**src/rtl/instr_fetch_cached_if.sv**
```systemverilog
// Refill bus between the fetch stage (master) and instruction memory (slave).
interface instr_fetch_cached_if #(
    parameter int unsigned ADDR_W  = 16,
    parameter int unsigned INSTR_W = 16
);
    logic               mem_req;
    logic [ADDR_W-1:0]  mem_addr;
    logic               mem_ready;
    logic [INSTR_W-1:0] mem_rdata;

    modport master (
        output mem_req,
        output mem_addr,
        input  mem_ready,
        input  mem_rdata
    );

    modport slave (
        input  mem_req,
        input  mem_addr,
        output mem_ready,
        output mem_rdata
    );
endinterface

```
**src/rtl/instr_fetch_cached.sv**
```systemverilog
// Instruction fetch stage with a direct-mapped instruction cache and
// line refill over a req/ready bus; supports branch redirect and stall.
module instr_fetch_cached #(
    parameter int unsigned       ADDR_W   = 16,
    parameter int unsigned       INSTR_W  = 16,
    parameter int unsigned       LINES    = 8,
    parameter int unsigned       WORDS    = 4,
    parameter logic [ADDR_W-1:0] RESET_PC = '0
) (
    input  logic                 clk,
    input  logic                 rst_n,
    input  logic [ADDR_W-1:0]    branch_target,
    input  logic                 PC_src,
    input  logic                 stall,
    instr_fetch_cached_if.master mem,
    output logic [INSTR_W-1:0]   instr_fetch_out,
    output logic                 hit_fetch_out,
    output logic                 valid_out,
    output logic [ADDR_W-1:0]    pc_out
);
    localparam int unsigned OFF = $clog2(WORDS);
    localparam int unsigned IDX = $clog2(LINES);
    localparam int unsigned TAG = ADDR_W - IDX - OFF;

    typedef enum logic {StRun, StRefill} state_e;

    state_e              state_q, state_d;
    logic [ADDR_W-1:0]   pc_q, pc_d;
    logic [ADDR_W-1:0]   base_q, base_d;
    logic [OFF-1:0]      cnt_q, cnt_d;
    logic                mem_req_q, mem_req_d;
    logic [ADDR_W-1:0]   mem_addr_q, mem_addr_d;
    logic                pend_q, pend_d;
    logic [ADDR_W-1:0]   pend_pc_q, pend_pc_d;
    logic [INSTR_W-1:0]  instr_q, instr_d;
    logic [ADDR_W-1:0]   pc_out_q, pc_out_d;
    logic                valid_q, valid_d;
    logic                hit_q, hit_d;

    logic [LINES-1:0]    line_valid_q;
    logic [TAG-1:0]      tag_q  [LINES];
    logic [INSTR_W-1:0]  data_q [LINES*WORDS];

    logic [IDX-1:0]      pc_idx, base_idx;
    logic [TAG-1:0]      pc_tag, base_tag;
    logic                lookup_hit;
    logic                fill_we;
    logic                fill_last;
    logic [ADDR_W-1:0]   line_base;

    assign pc_idx     = pc_q[OFF +: IDX];
    assign pc_tag     = pc_q[ADDR_W-1 -: TAG];
    assign base_idx   = base_q[OFF +: IDX];
    assign base_tag   = base_q[ADDR_W-1 -: TAG];
    assign line_base  = {pc_q[ADDR_W-1:OFF], {OFF{1'b0}}};
    assign lookup_hit = line_valid_q[pc_idx] && (tag_q[pc_idx] == pc_tag);
    assign fill_we    = (state_q == StRefill) && mem.mem_ready;
    // WORDS is a power of two, so an all-ones counter marks the final beat.
    assign fill_last  = fill_we && (&cnt_q);

    always_comb begin
        state_d    = state_q;
        pc_d       = pc_q;
        base_d     = base_q;
        cnt_d      = cnt_q;
        mem_req_d  = mem_req_q;
        mem_addr_d = mem_addr_q;
        pend_d     = pend_q;
        pend_pc_d  = pend_pc_q;
        instr_d    = instr_q;
        pc_out_d   = pc_out_q;
        valid_d    = valid_q;
        hit_d      = hit_q;
        unique case (state_q)
            StRun: begin
                if (PC_src) begin
                    valid_d = 1'b0;
                    hit_d   = 1'b0;
                    pc_d    = branch_target;
                end else if (!stall) begin
                    if (lookup_hit) begin
                        instr_d  = data_q[{pc_idx, pc_q[OFF-1:0]}];
                        pc_out_d = pc_q;
                        valid_d  = 1'b1;
                        hit_d    = 1'b1;
                        pc_d     = pc_q + ADDR_W'(1);
                    end else begin
                        valid_d    = 1'b0;
                        hit_d      = 1'b0;
                        cnt_d      = '0;
                        base_d     = line_base;
                        mem_req_d  = 1'b1;
                        mem_addr_d = line_base;
                        state_d    = StRefill;
                    end
                end
            end
            StRefill: begin
                // Redirects during refill are deferred; the newest one wins.
                if (PC_src) begin
                    pend_d    = 1'b1;
                    pend_pc_d = branch_target;
                end
                if (mem.mem_ready) begin
                    if (&cnt_q) begin
                        mem_req_d = 1'b0;
                        state_d   = StRun;
                        pend_d    = 1'b0;
                        if (PC_src) begin
                            pc_d = branch_target;
                        end else if (pend_q) begin
                            pc_d = pend_pc_q;
                        end
                    end else begin
                        cnt_d      = cnt_q + OFF'(1);
                        mem_addr_d = {base_q[ADDR_W-1:OFF], cnt_q + OFF'(1)};
                    end
                end
            end
            default: state_d = StRun;
        endcase
    end

    always_ff @(posedge clk or negedge rst_n) begin
        if (!rst_n) begin
            state_q      <= StRun;
            pc_q         <= RESET_PC;
            base_q       <= '0;
            cnt_q        <= '0;
            mem_req_q    <= 1'b0;
            mem_addr_q   <= '0;
            pend_q       <= 1'b0;
            pend_pc_q    <= '0;
            instr_q      <= '0;
            pc_out_q     <= '0;
            valid_q      <= 1'b0;
            hit_q        <= 1'b0;
            line_valid_q <= '0;
        end else begin
            state_q    <= state_d;
            pc_q       <= pc_d;
            base_q     <= base_d;
            cnt_q      <= cnt_d;
            mem_req_q  <= mem_req_d;
            mem_addr_q <= mem_addr_d;
            pend_q     <= pend_d;
            pend_pc_q  <= pend_pc_d;
            instr_q    <= instr_d;
            pc_out_q   <= pc_out_d;
            valid_q    <= valid_d;
            hit_q      <= hit_d;
            if (fill_last) begin
                line_valid_q[base_idx] <= 1'b1;
            end
        end
    end

    // Tag and data arrays need no reset: the line valid bits guard them.
    always_ff @(posedge clk) begin
        if (fill_we) begin
            data_q[{base_idx, cnt_q}] <= mem.mem_rdata;
        end
        if (fill_last) begin
            tag_q[base_idx] <= base_tag;
        end
    end

    assign mem.mem_req      = mem_req_q;
    assign mem.mem_addr     = mem_addr_q;
    assign instr_fetch_out  = instr_q;
    assign hit_fetch_out    = hit_q;
    assign valid_out        = valid_q;
    assign pc_out           = pc_out_q;
endmodule

```
**src/flat_wrapper.sv**
```systemverilog
// flat-port wrapper written by rule: the top's interface ports become plain ports
module instr_fetch_cached_flat 
#(
    parameter int unsigned       ADDR_W   = 16,
    parameter int unsigned       INSTR_W  = 16,
    parameter int unsigned       LINES    = 8,
    parameter int unsigned       WORDS    = 4,
    parameter logic [ADDR_W-1:0] RESET_PC = '0
)
  (clk, rst_n, branch_target, PC_src, stall, instr_fetch_out, hit_fetch_out, valid_out, pc_out, mem_mem_req, mem_mem_addr, mem_mem_ready, mem_mem_rdata);
  instr_fetch_cached_if #(.ADDR_W(ADDR_W), .INSTR_W(INSTR_W)) mem_i ();
  input  logic clk;
  input  logic rst_n;
  input  logic [ADDR_W-1:0] branch_target;
  input  logic PC_src;
  input  logic stall;
  output logic [INSTR_W-1:0] instr_fetch_out;
  output logic hit_fetch_out;
  output logic valid_out;
  output logic [ADDR_W-1:0] pc_out;
  output wire logic [$bits(mem_i.mem_req)-1:0] mem_mem_req;
  output wire logic [$bits(mem_i.mem_addr)-1:0] mem_mem_addr;
  input wire logic [$bits(mem_i.mem_ready)-1:0] mem_mem_ready;
  input wire logic [$bits(mem_i.mem_rdata)-1:0] mem_mem_rdata;
  assign mem_mem_req = mem_i.mem_req;
  assign mem_mem_addr = mem_i.mem_addr;
  assign mem_i.mem_ready = mem_mem_ready;
  assign mem_i.mem_rdata = mem_mem_rdata;
  instr_fetch_cached #(.ADDR_W(ADDR_W), .INSTR_W(INSTR_W), .LINES(LINES), .WORDS(WORDS), .RESET_PC(RESET_PC)) u_core (.clk(clk), .rst_n(rst_n), .branch_target(branch_target), .PC_src(PC_src), .stall(stall), .mem(mem_i), .instr_fetch_out(instr_fetch_out), .hit_fetch_out(hit_fetch_out), .valid_out(valid_out), .pc_out(pc_out));
endmodule
```
**config.mk**
```make
export PLATFORM = ihp-sg13g2
export DESIGN_NAME = instr_fetch_cached_flat
export DESIGN_NICKNAME = d
export VERILOG_FILES = /design/src/rtl/instr_fetch_cached_if.sv /design/src/rtl/instr_fetch_cached.sv /design/src/flat_wrapper.sv
export SDC_FILE = /design/constraint.sdc
export NUM_CORES = 1
export LEC_CHECK = 0
export BUFFER_PORTS_ARGS = -buffer_cell sg13g2_buf_2
export CAP_MARGIN = 20
export CORE_ASPECT_RATIO = 0.8
export CORE_MARGIN = 20
export CORE_UTILIZATION = 40
export DETAILED_ROUTE_END_ITERATION = 6
export SYNTH_ARGS = -nofsm -noshare
export SYNTH_HDL_FRONTEND = slang
export SYNTH_SLANG_ARGS = --single-unit
```
**constraint.sdc**
```tcl
create_clock -name clk -period 2.4 [get_ports clk]
set_input_delay 0.12 -clock clk [delete_from_list [all_inputs] [get_ports clk]]
set_output_delay 0.12 -clock clk [all_outputs]
set_load 0.01 [all_outputs]
```
==> parameters.txt, run 1 <==
Parameter                              Value

Floorplan
  Well tap count    0
  Total die area    between 150000 and 200000 um2
  Die Height    about 390 um
  Core Box Area    roughly 150000 um2
  Std cell rows    90
  Die extent in x    roughly 470 um
  Initial standard-cell utilization of the core    0.407
  Io pins    88

Global route
  Vias in the first global route    21300
  Overall Global Routing Usage    0.0861
  Wire length of the first global-routing pass    178000 um
  Antenna violations before repair    0
  Maximum number of pins on one net before global-route repair    17
  Gr ovfl total    0

Placement
  Placement Setup Slack    60.9 ps
  PortBufs    87
  Number of instances in the placed design    2931
  Routability congestion estimate from global placement    roughly 0.48
  Placed instance area    65000 um2
  Half-perimeter wire length after placement    91000 um

CTS
  Cts repair resizes    0
  Number of sinks driven by the clock tree    706
  Clock tree from TritonCTS    done
  Clock edge transition at the registers on the reported setup and hold paths    around 30 ps
  H-tree depth    4
  Max Buffers Root-to-Sink    3
  Clock latency on the worst-skew pair    360 ps
  Number of buffers created by CTS    106
  Cell at the root of the clock tree    buf_16

Yosys
  Area share of the largest cell type after synthesis    0.579
  Seq/Total Area, Yosys    0.579
  List of most frequent post-synthesis cells    mux2_1 (737), dfrbpq_1 (706), buf_1 (189)
  Warnings from Yosys    1
  Cell type with the largest total area after synthesis    dfrbpq_1
  Most common cell in the synthesized netlist    mux2_1
  Mean instance size in the synthesized netlist    approximately 27 um2
  Number of distinct library cell variants in the gate-level netlist after synthesis    35
  Post-synthesis register bit count    roughly 710
  Number of cells produced by synthesis    2186
  Most used DFF post-synth    dfrbpq_1
  Ranking of synthesized cells by area    dfrbpq_1 (58%), mux2_1 (22%), mux4_1 (11%)
  Combined area of all synthesized cells    59700 um2

Detailed routing
  Final antenna-violating net count    0
  Aggregate routed wire length    roughly 120000 um
  Drt pass-1 iters    4
  Number of violations reported at the end of detailed-routing iteration 0    757
  DRC Markers    0
  Average wire per cell in the routed design    approximately 40 um
  Via density per instance    roughly 6.2
  Overall via count from detail_route    19200

STA
  Worst Tran Pin Value    612 ps
  RSZ-0062 raised after global routing    no
  Timing-limited maximum frequency    between 400 and 500 MHz
  Period utilisation layout    0.923
  Final setup violation count    0
  Final setup TNS    0 ps
  Worst path setup slack after routing    about 180 ps
  Slew Limit Fails    0
  Clock tree skew after final layout    about 15 ps
  Time the worst path needs with I/O delays and setup    between 2000 and 2500 ps
  Max-fanout violation count    1
  Worst hold slack after final layout    roughly 55 ps
  Relative slew slack    0.756
  Endpoints failing hold    0

Cells and area
  Area growth from synthesis to layout    18.3%
  # nets final    roughly 3100
  Final standard cell count with taps included and fillers excluded    approximately 3100
  Fraction of final layout cells with drive strength greater than 1    0.0903
  Final instance area    70700 um2
  Filler cell count    between 7000 and 8000
  Core utilization of the finished layout    0.482
  Antenna cells    0

Critical path
  Data arrival time at the worst-slack endpoint    around 2500 ps
  Endpoint class of the critical path    register
  Worst-case register-to-register setup slack    around 180 ps
  Data required time at the worst endpoint    2630 ps
  Reg2reg path depth    9
  Worst reg2reg path endpoint    u_core.base_q[14]
  Crit path kind    reg2reg
  Startpoint of the most critical register-to-register path    u_core.pc_q[3]
  Crit start category    register
  Max FO, Critical Path    8

Pwr
  Combinational cell fraction of total power    0.248
  Switching share of power    0.213
  Internal power    ~36 mW
  Post-layout power    approximately 46 mW
  Static leakage power    roughly 5300 nW
  Total power density per cell area    between 600 and 700 nW/um2
  Worst vdd rail ir drop    ~0.011 V
  Sequential fraction of design power    0.525
  Switching component of the power    ~9.8 mW
  Share of power burned in the clock network    0.227

Worst hold path
  Hold depth    2
  Beginning of the worst hold path    mem_mem_rdata[0]
  Hold Path End    u_core.data_q[5][0]
  Hold WC Path Type    in2reg

Run status
  Result of the run    finished with violations
  Violations in the final reports    fanout limit

Flow run
  Max Cap Viol    0
-- registers in the layout, indices dropped and copies added (netlist names), 8 cells and up --
signal and count:
u_core.base_q 14, u_core.data_q 512, u_core.instr_fetch_out 16, u_core.line_valid_q 8, u_core.mem.mem_addr 16, u_core.pc_out 16, u_core.pc_q 16, u_core.pend_pc_q 16
u_core.tag_q 88
-- kinds of logic (layout without fill, tap and decap cells) --
family | count (synthesis) | after routing | synth area share
xor+xnor | 20 | 20 | 0.00486
compound gates | 95 | 95 | 0.0153
mux | 907 | 907 | 0.332
buf+inv | 280 | 575 | 0.0429
other cells | 1 | 600 | 0.000121
simple gates | 177 | 177 | 0.0255
flops | 706 | 706 | 0.579
-- per-layer routing --
metal   global-route usage  vias up  wire [um]
Metal5                   0        -          0
Metal4            0.000298        0       1310
Metal3               0.153      215      59500
Metal2               0.194     9163      60500
Metal1                   -     9869          -
-- cells in the final DEF (no fill, tap or decap), types with 12 or more instances in the layout --
cell type,count
inv_1,18
nand2_1,46
nor2b_1,12
nor2_1,49
dlygate4sd3_1,33
buf_1,249
mux4_1,170
xnor2_1,17
nand3_1,16
dfrbpq_1,706
o21ai_1,51
mux2_1,737
buf_4,15
buf_16,113
a21oi_1,26
nand2b_1,15
tiehi,600
buf_2,140
-- critical path, cell delays in order, from the launching register on --
cell,delay (ps)
dfrbpq_1,280
buf_1,360
mux4_1,220
mux2_1,170
o21ai_1,60
nor4_1,70
and3_1,140
nor2_1,370
buf_2,240
mux2_1,190
-- cell type report --
class                      count  area, um2  share of cell area
inverter                      19        105             0.00149
timing repair buffer         441       3930              0.0556
sequential                   706      34600               0.489
multi-input combinational   1199      22600               0.319
clock buffer                 113       5130              0.0725
tie                          600       4350              0.0616
clock inverter                 2       18.1            0.000257
-- how the worst max path moves through the flow --
stage	to	slack, ps	start	cells after the start
CTS	u_core.pc_out[0]	10	u_core.pc_q[4]	10
global placement	u_core.pc_out[8]	70	u_core.pc_q[4]	10
floorplan	u_core.pc_q[1]	630	u_core.pc_q[4]	11
finish	u_core.base_q[14]	180	u_core.pc_q[3]	9
detailed placement	u_core.pc_out[13]	60	u_core.pc_q[4]	10
global route	u_core.data_q[5][12]	30	u_core.mem.mem_addr[1]	5
-- power groups by stage --
stage,sequential (mW),combinational (mW),clock [mW]
floorplan,23.3,9.25,0
global placement,24.0,11.1,0
detailed placement,24.2,11.3,0
CTS,24.1,11.4,10.5
global route,24.4,12.1,10.9
finish,24.0,11.4,10.4
-- repair_timing --
action	in CTS	in global routing
hold buffers	32	1
setup buffers	0	1
hold endpoints to repair	76	3
setup endpoints to repair	0	32
Note: power is estimated with default switching activity, not from simulation.
==> run 2: changes to the inputs <==
--- a/config.mk
+++ b/config.mk
@@ -11,6 +11,7 @@
 export CORE_MARGIN = 20
 export CORE_UTILIZATION = 40
 export DETAILED_ROUTE_END_ITERATION = 6
+export REMOVE_ABC_BUFFERS = 1
 export SYNTH_ARGS = -nofsm -noshare
 export SYNTH_HDL_FRONTEND = slang
 export SYNTH_SLANG_ARGS = --single-unit
==> parameters.txt, run 2 (synthesis results as in run 1) <==
Parameter                              Value

Run status
  Result of the run    finished with violations
  Violations in the final reports    fanout limit

CTS
  Cell at the root of the clock tree    buf_16
  Max Buffers Root-to-Sink    3 (unchanged)
  Clock latency on the worst-skew pair    340 ps (-20 ps)
  Number of buffers created by CTS    106 (unchanged)
  Clock tree from TritonCTS    done
  Number of sinks driven by the clock tree    706 (unchanged)
  H-tree depth    4 (unchanged)
  Clock edge transition at the registers on the reported setup and hold paths    30 ps (about the same)

STA
  Final setup violation count    0 (unchanged)
  Max-fanout violation count    1 (unchanged)
  Time the worst path needs with I/O delays and setup    2240 ps (+20.1 ps)
  Final setup TNS    0 ps (unchanged)
  Clock tree skew after final layout    8.96 ps (-6.36 ps)
  Slew Limit Fails    0 (unchanged)
  Endpoints failing hold    0 (unchanged)
  Period utilisation layout    0.932 (+0.00836)
  Timing-limited maximum frequency    447 MHz (-0.90%)
  Worst hold slack after final layout    64.5 ps (+9.19 ps)
  Worst Tran Pin Value    591 ps (-20.8 ps)
  RSZ-0062 raised after global routing    no
  Relative slew slack    0.764 (+0.00831)

Cells and area
  Filler cell count    7757 (+0.12%)
  Fraction of final layout cells with drive strength greater than 1    0.0883 (-0.00192)
  Biggest register    u_core.data_q
  Antenna cells    0 (unchanged)
  Commonest non-fill, non-tap cell in the layout    mux2_1
  Most used cells in the layout excluding fill and tap cells    mux2_1 (737), dfrbpq_1 (705), tiehi (600)
  Flip-flop count of the largest register after layout    512 (unchanged)
  # nets final    3110 (unchanged)
  Largest registers    u_core.data_q (512), u_core.tag_q (88)
  Area growth from synthesis to layout    18.3% (about the same)

Critical path
  Endpoint class of the critical path    register
  Crit start category    register
  Destination of the critical timing path    u_core.base_q[3]
  Data required time at the worst endpoint    2620 ps (about the same)
  Max FO, Critical Path    7 (-1)
  Startpoint of the most critical register-to-register path    u_core.pc_q[4]
  Data arrival time at the worst-slack endpoint    2450 ps (about the same)
  Worst-case register-to-register setup slack    160 ps (-20 ps)
  Reg2reg path depth    12 (+3)
  Beginning of the critical path    u_core.pc_q[4]
  Crit path kind    reg2reg
  Worst reg2reg path endpoint    u_core.base_q[3]

Pwr
  Internal power    36.1 mW (+0.16%)
  Switching share of power    0.213 (-0.000666)
  Total power density per cell area    649 nW/um2 (+0.13%)
  Worst vdd rail ir drop    0.00985 V (-9.7%)
  Sequential fraction of design power    0.525 (about the same)
  Combinational cell fraction of total power    0.247 (about the same)
  Switching component of the power    9.76 mW (-0.24%)
  Share of power burned in the clock network    0.228 (about the same)
  Static leakage power    5280 nW (about the same)

Worst hold path
  Hold WC Path Type    in2reg
  Hold depth    2 (unchanged)

Floorplan
  Core Box Area    147000 um2 (unchanged)
  Initial standard-cell utilization of the core    0.407 (unchanged)
  Io pins    88 (unchanged)
  Std cell rows    90 (unchanged)
  Total die area    182000 um2 (unchanged)
  Die Height    386 um (unchanged)
  Die extent in x    472 um (unchanged)
  Well tap count    0 (unchanged)

Detailed routing
  Drt pass-1 iters    5 (+1)
  Routed Metal4 length    1620 um (+23%)
  Overall via count from detail_route    19400 (+0.65%)
  Aggregate routed wire length    123000 um (+1.4%)
  Final antenna-violating net count    0 (unchanged)
  Average wire per cell in the routed design    40.0 um (+1.4%)
  Number of violations reported at the end of detailed-routing iteration 0    803 (+6.1%)
  Routed wl Metal3    59800 um (+0.44%)
  Uppermost layer routed    Metal5
  DRC Markers    0 (unchanged)
  Routed length on Metal2    61600 um (+1.7%)
  Via density per instance    6.29 (+0.69%)

Placement
  Half-perimeter wire length after placement    91600 um (+0.67%)
  PortBufs    87 (unchanged)
  Routability congestion estimate from global placement    0.490 (+2.7%)

Global route
  Maximum number of pins on one net before global-route repair    17 (unchanged)
  Gr ovfl total    0 (unchanged)
  Wire length of the first global-routing pass    179000 um (+0.64%)
  Overall Global Routing Usage    0.0867 (+0.000583)
  Vias in the first global route    21300 (-0.080%)
  Antenna violations before repair    0 (unchanged)

Flow run
  Max Cap Viol    0 (unchanged)
run 2: cell count changes in the layout (fill, tap and decap cells not counted), sizes merged:
cell	delta
buf	+1
inv	-2
run 2: power groups by stage:
stage / sequential, mW / clock (mW) / combinational, mW
2_1_floorplan: 24.3 / 0 / 9.37
3_3_place_gp: 24.0 / 0 / 11.1
3_5_place_dp: 24.2 / 0 / 11.2
4_1_cts: 24.1 / 10.5 / 11.4
5_1_grt: 24.4 / 10.9 / 12.1
6_report: 24.1 / 10.4 / 11.3
run 2: stage by stage:
stage               setup slack [ps]  instance area (um2)  instances  power, mW  utilization
floorplan                      -2540                61600       2524       33.6            -
global placement                 147                64900       2931       35.1        0.442
detailed placement               118                64900       2931       35.4        0.442
CTS                             63.2                70600       3078       45.9        0.481
global route                    50.8                70700       3079       47.4        0.481
finish                           164                70700       3079       45.8        0.481
run 2: timing repair:
item,4_1_cts,5_1_grt
hold endpoints to repair,85,0
setup endpoints to repair,0,25
setup buffers,0,1
hold buffers,33,0
gates resized for setup,0,4
run 2: routing by layer:
layer,GRT usage,vias up
Metal1,-,9854
Metal2,0.196,9251
Metal3,0.153,262
Metal4,0.00131,6
Metal5,0,-
run 2: worst min path at each step:
| stage | start | to | slack, ps |
|---|---|---|---|
| 2_1_floorplan | rst_n | u_core.base_q[10] | 220 |
| 3_3_place_gp | u_core.tag_q[2][7] | u_core.tag_q[2][7] | 270 |
| 3_5_place_dp | u_core.tag_q[0][7] | u_core.tag_q[0][7] | 280 |
| 4_1_cts | mem_mem_rdata[2] | u_core.data_q[30][2] | 10 |
| 5_1_grt | mem_mem_rdata[2] | u_core.data_q[30][2] | 20 |
| 6_report | mem_mem_rdata[2] | u_core.data_q[30][2] | 60 |
run 2: layout make-up:
type / count / area [um2] / area share
clock buffers: 114 / 5170 / 0.0732
inverters: 19 / 105 / 0.00149
multi-input cells: 1199 / 22600 / 0.320
flip-flops and latches: 706 / 34600 / 0.489
tie cells: 600 / 4350 / 0.0616
repair buffers: 441 / 3860 / 0.0547
run 2: worst max-delay path, stage by stage (launching register included):
cell	delay, ps
dfrbpq_2	240
buf_1	150
buf_1	150
mux2_1	190
mux4_1	200
xnor2_1	110
nor4_2	200
buf_1	160
and3_1	160
buf_1	140
nor2_1	100
buf_2	160
mux2_1	160
==> run 3: changes to the inputs <==
--- a/config.mk
+++ b/config.mk
@@ -7,10 +7,14 @@
 export LEC_CHECK = 0
 export BUFFER_PORTS_ARGS = -buffer_cell sg13g2_buf_2
 export CAP_MARGIN = 20
+export CELL_PAD_IN_SITES_DETAIL_PLACEMENT = 1
+export CELL_PAD_IN_SITES_GLOBAL_PLACEMENT = 1
 export CORE_ASPECT_RATIO = 0.8
 export CORE_MARGIN = 20
 export CORE_UTILIZATION = 40
 export DETAILED_ROUTE_END_ITERATION = 6
+export GPL_ROUTABILITY_DRIVEN = 0
+export PLACE_DENSITY_LB_ADDON = 0.1
 export REMOVE_ABC_BUFFERS = 1
 export SYNTH_ARGS = -nofsm -noshare
 export SYNTH_HDL_FRONTEND = slang
==> parameters.txt, run 3 (synthesis results as in run 1) <==
Parameter                              Value

Run status
  Result of the run    finished with violations
  Violations in the final reports    fanout limit

Detailed routing
  Via density per instance    6.22 (-1.1%)
  DRC Markers    0 (unchanged)
  Final antenna-violating net count    0 (unchanged)
  Aggregate routed wire length    129000 um (+5.1%)
  Average wire per cell in the routed design    42.0 um (+5.2%)
  Number of violations reported at the end of detailed-routing iteration 0    677 (-16%)
  Overall via count from detail_route    19100 (-1.2%)
  Drt pass-1 iters    4 (-1)

Pwr
  Switching component of the power    9.81 mW (+0.57%)
  Static leakage power    5030 nW (-4.8%)
  Total power density per cell area    648 nW/um2 (about the same)
  Sequential fraction of design power    0.523 (-0.002)
  Share of power burned in the clock network    0.229 (about the same)
  Internal power    36.1 mW (+0.16%)
  Switching share of power    0.214 (+0.000682)
  Worst vdd rail ir drop    0.0144 V (+46%)
  Combinational cell fraction of total power    0.248 (about the same)

STA
  Period utilisation layout    0.944 (+0.0126)
  Worst path setup slack after routing    134 ps (-30.2 ps)
  Time the worst path needs with I/O delays and setup    2270 ps (+30.2 ps)
  Final setup violation count    0 (unchanged)
  Worst Tran Pin Value    525 ps (-65.3 ps)
  RSZ-0062 raised after global routing    no
  Clock tree skew after final layout    11.0 ps (+2.04 ps)
  Max-fanout violation count    1 (unchanged)
  Slew Limit Fails    0 (unchanged)
  Endpoints failing hold    0 (unchanged)
  Worst hold slack after final layout    53.2 ps (-11.3 ps)
  Relative slew slack    0.790 (+0.0261)
  Timing-limited maximum frequency    441 MHz (-1.3%)

CTS
  Cell at the root of the clock tree    buf_16
  Clock latency on the worst-skew pair    360 ps (+20 ps)
  Clock tree from TritonCTS    done
  Clock edge transition at the registers on the reported setup and hold paths    30 ps (about the same)
  Number of sinks driven by the clock tree    706 (unchanged)
  H-tree depth    4 (unchanged)
  Max Buffers Root-to-Sink    3 (unchanged)
  Number of buffers created by CTS    106 (unchanged)
  Cts repair resizes    0 (unchanged)

Critical path
  Data arrival time at the worst-slack endpoint    2500 ps (+50 ps)
  Crit path kind    reg2reg
  Startpoint of the most critical register-to-register path    u_core.pc_q[4]
  CP max-delay cell    nor4_1
  Max FO, Critical Path    8 (+1)
  Crit start category    register
  Data required time at the worst endpoint    2640 ps (+20 ps)
  List of cells traversed by the critical path    buf_8 > buf_2 > mux2_1 > mux4_1 > xnor2_1 > nor4_1 > and3_1 > o21ai_1 > buf_2 > mux2_1
  Endpoint class of the critical path    register
  Highest cell delay on the worst timing path    260 ps (+20 ps)
  Worst reg2reg path endpoint    u_core.mem.mem_addr[10]
  Worst-case register-to-register setup slack    130 ps (-30 ps)
  Reg2reg path depth    10 (-2)

Global route
  Wire length of the first global-routing pass    187000 um (+4.5%)
  Gr ovfl total    0 (unchanged)
  Vias in the first global route    21800 (+2.2%)
  Overall Global Routing Usage    0.0917 (+0.00499)
  Maximum number of pins on one net before global-route repair    17 (unchanged)
  Antenna violations before repair    0 (unchanged)

Floorplan
  Total die area    182000 um2 (unchanged)
  Io pins    88 (unchanged)
  Core Box Area    147000 um2 (unchanged)
  Die Height    386 um (unchanged)
  Well tap count    0 (unchanged)
  Std cell rows    90 (unchanged)
  Initial standard-cell utilization of the core    0.407 (unchanged)
  Die extent in x    472 um (unchanged)

Placement
  Placement Setup Slack    90.0 ps (-28.1 ps)
  PortBufs    87 (unchanged)
  Half-perimeter wire length after placement    95900 um (+4.7%)
  Placed instance area    65200 um2 (+0.39%)
  Number of instances in the placed design    2928 (-0.10%)

Cells and area
  Filler cell count    8587 (+11%)
  # nets final    3107 (-0.096%)
  Biggest register    u_core.data_q
  Antenna cells    0 (unchanged)
  Area growth from synthesis to layout    18.7%
  Largest registers    u_core.data_q (512), u_core.tag_q (88)
  Fraction of final layout cells with drive strength greater than 1    0.0975 (+0.00919)
  Final standard cell count with taps included and fillers excluded    3076 (-0.097%)
  Most used cells in the layout excluding fill and tap cells    mux2_1 (737), dfrbpq_1 (706), tiehi (600)
  Commonest non-fill, non-tap cell in the layout    mux2_1
  Flip-flop count of the largest register after layout    512 (unchanged)
  Final instance area    70900 um2 (+0.32%)

Worst hold path
  Hold WC Path Type    in2reg
  Hold Path End    u_core.data_q[31][10]
  Beginning of the worst hold path    mem_mem_rdata[10]
  Hold depth    2 (unchanged)

Flow run
  Max Cap Viol    0 (unchanged)
==> run 3: cell types whose count changed in the layout (fill, tap and decap cells not counted) <==
cell           change
buf_1             -30
buf_8             +12
buf_2             +10
buf_4              +7
dlygate4sd3_1      -2
dfrbpq_1           +1
dfrbpq_2           -1
==> run 3: worst max-delay path by stage <==
stage                              start                    endpoint  slack, ps  depth (start not counted)
after floorplan           u_core.pc_q[2]            u_core.pc_out[2]      -2540                          7
after global placement    u_core.pc_q[4]  u_core.instr_fetch_out[11]        170                         11
after detailed placement  u_core.pc_q[4]  u_core.instr_fetch_out[10]         90                         11
after CTS                 u_core.pc_q[4]  u_core.instr_fetch_out[11]         40                         11
after global routing      u_core.pc_q[4]  u_core.instr_fetch_out[13]         10                         11
final                     u_core.pc_q[4]     u_core.mem.mem_addr[10]        130                         10
==> run 3: through the flow <==
step                       util  power [mW]  setup TNS [ps]
final                     0.483        46.0               0
after global routing      0.483        47.7               0
after CTS                 0.483        46.2               0
after detailed placement  0.444        35.6               0
after global placement    0.444        35.3               0
after floorplan               -        33.6         -200520
==> run 3: routing by layer <==
| metal | routed length, um | vias to the layer above | global-route usage |
|---|---|---|---|
| Metal1 | - | 9851 | - |
| Metal2 | 65900 | 9166 | 0.210 |
| Metal3 | 62500 | 129 | 0.160 |
| Metal4 | 949 | 0 | 0.000459 |
| Metal5 | 0 | - | 0 |
==> run 3: what timing repair did <==
| item | CTS | global route |
|---|---|---|
| setup endpoints to repair | 0 | 12 |
| setup buffers | 0 | 3 |
| endpoints found under the hold margin | 67 | 0 |
| hold buffers | 31 | 0 |
==> run 3: final cells by class <==
type,count,area [um2],share of cell area
clock buffers,114,5170,0.0729
repair buffers,438,4090,0.0577
tie cells,600,4350,0.0614
inverters,19,105,0.00148
flip-flops and latches,706,34600,0.488
multi-input cells,1199,22600,0.319
==> run 3: power groups by stage <==
| stage | Combinational [mW] | Clock [mW] | Sequential [mW] |
|---|---|---|---|
| after floorplan | 9.37 | 0 | 24.3 |
| after global placement | 11.3 | 0 | 24.1 |
| after detailed placement | 11.4 | 0 | 24.2 |
| after CTS | 11.5 | 10.6 | 24.1 |
| after global routing | 12.3 | 11.0 | 24.4 |
| final | 11.4 | 10.5 | 24.0 |
==> run 3: worst max-delay path: cells and delay by family, from the launching register on <==
family	cells	cell delay (ps)
compound gates	1	240
xor+xnor	1	160
simple gates	2	500
mux	3	550
buf+inv	3	460
flops	1	220
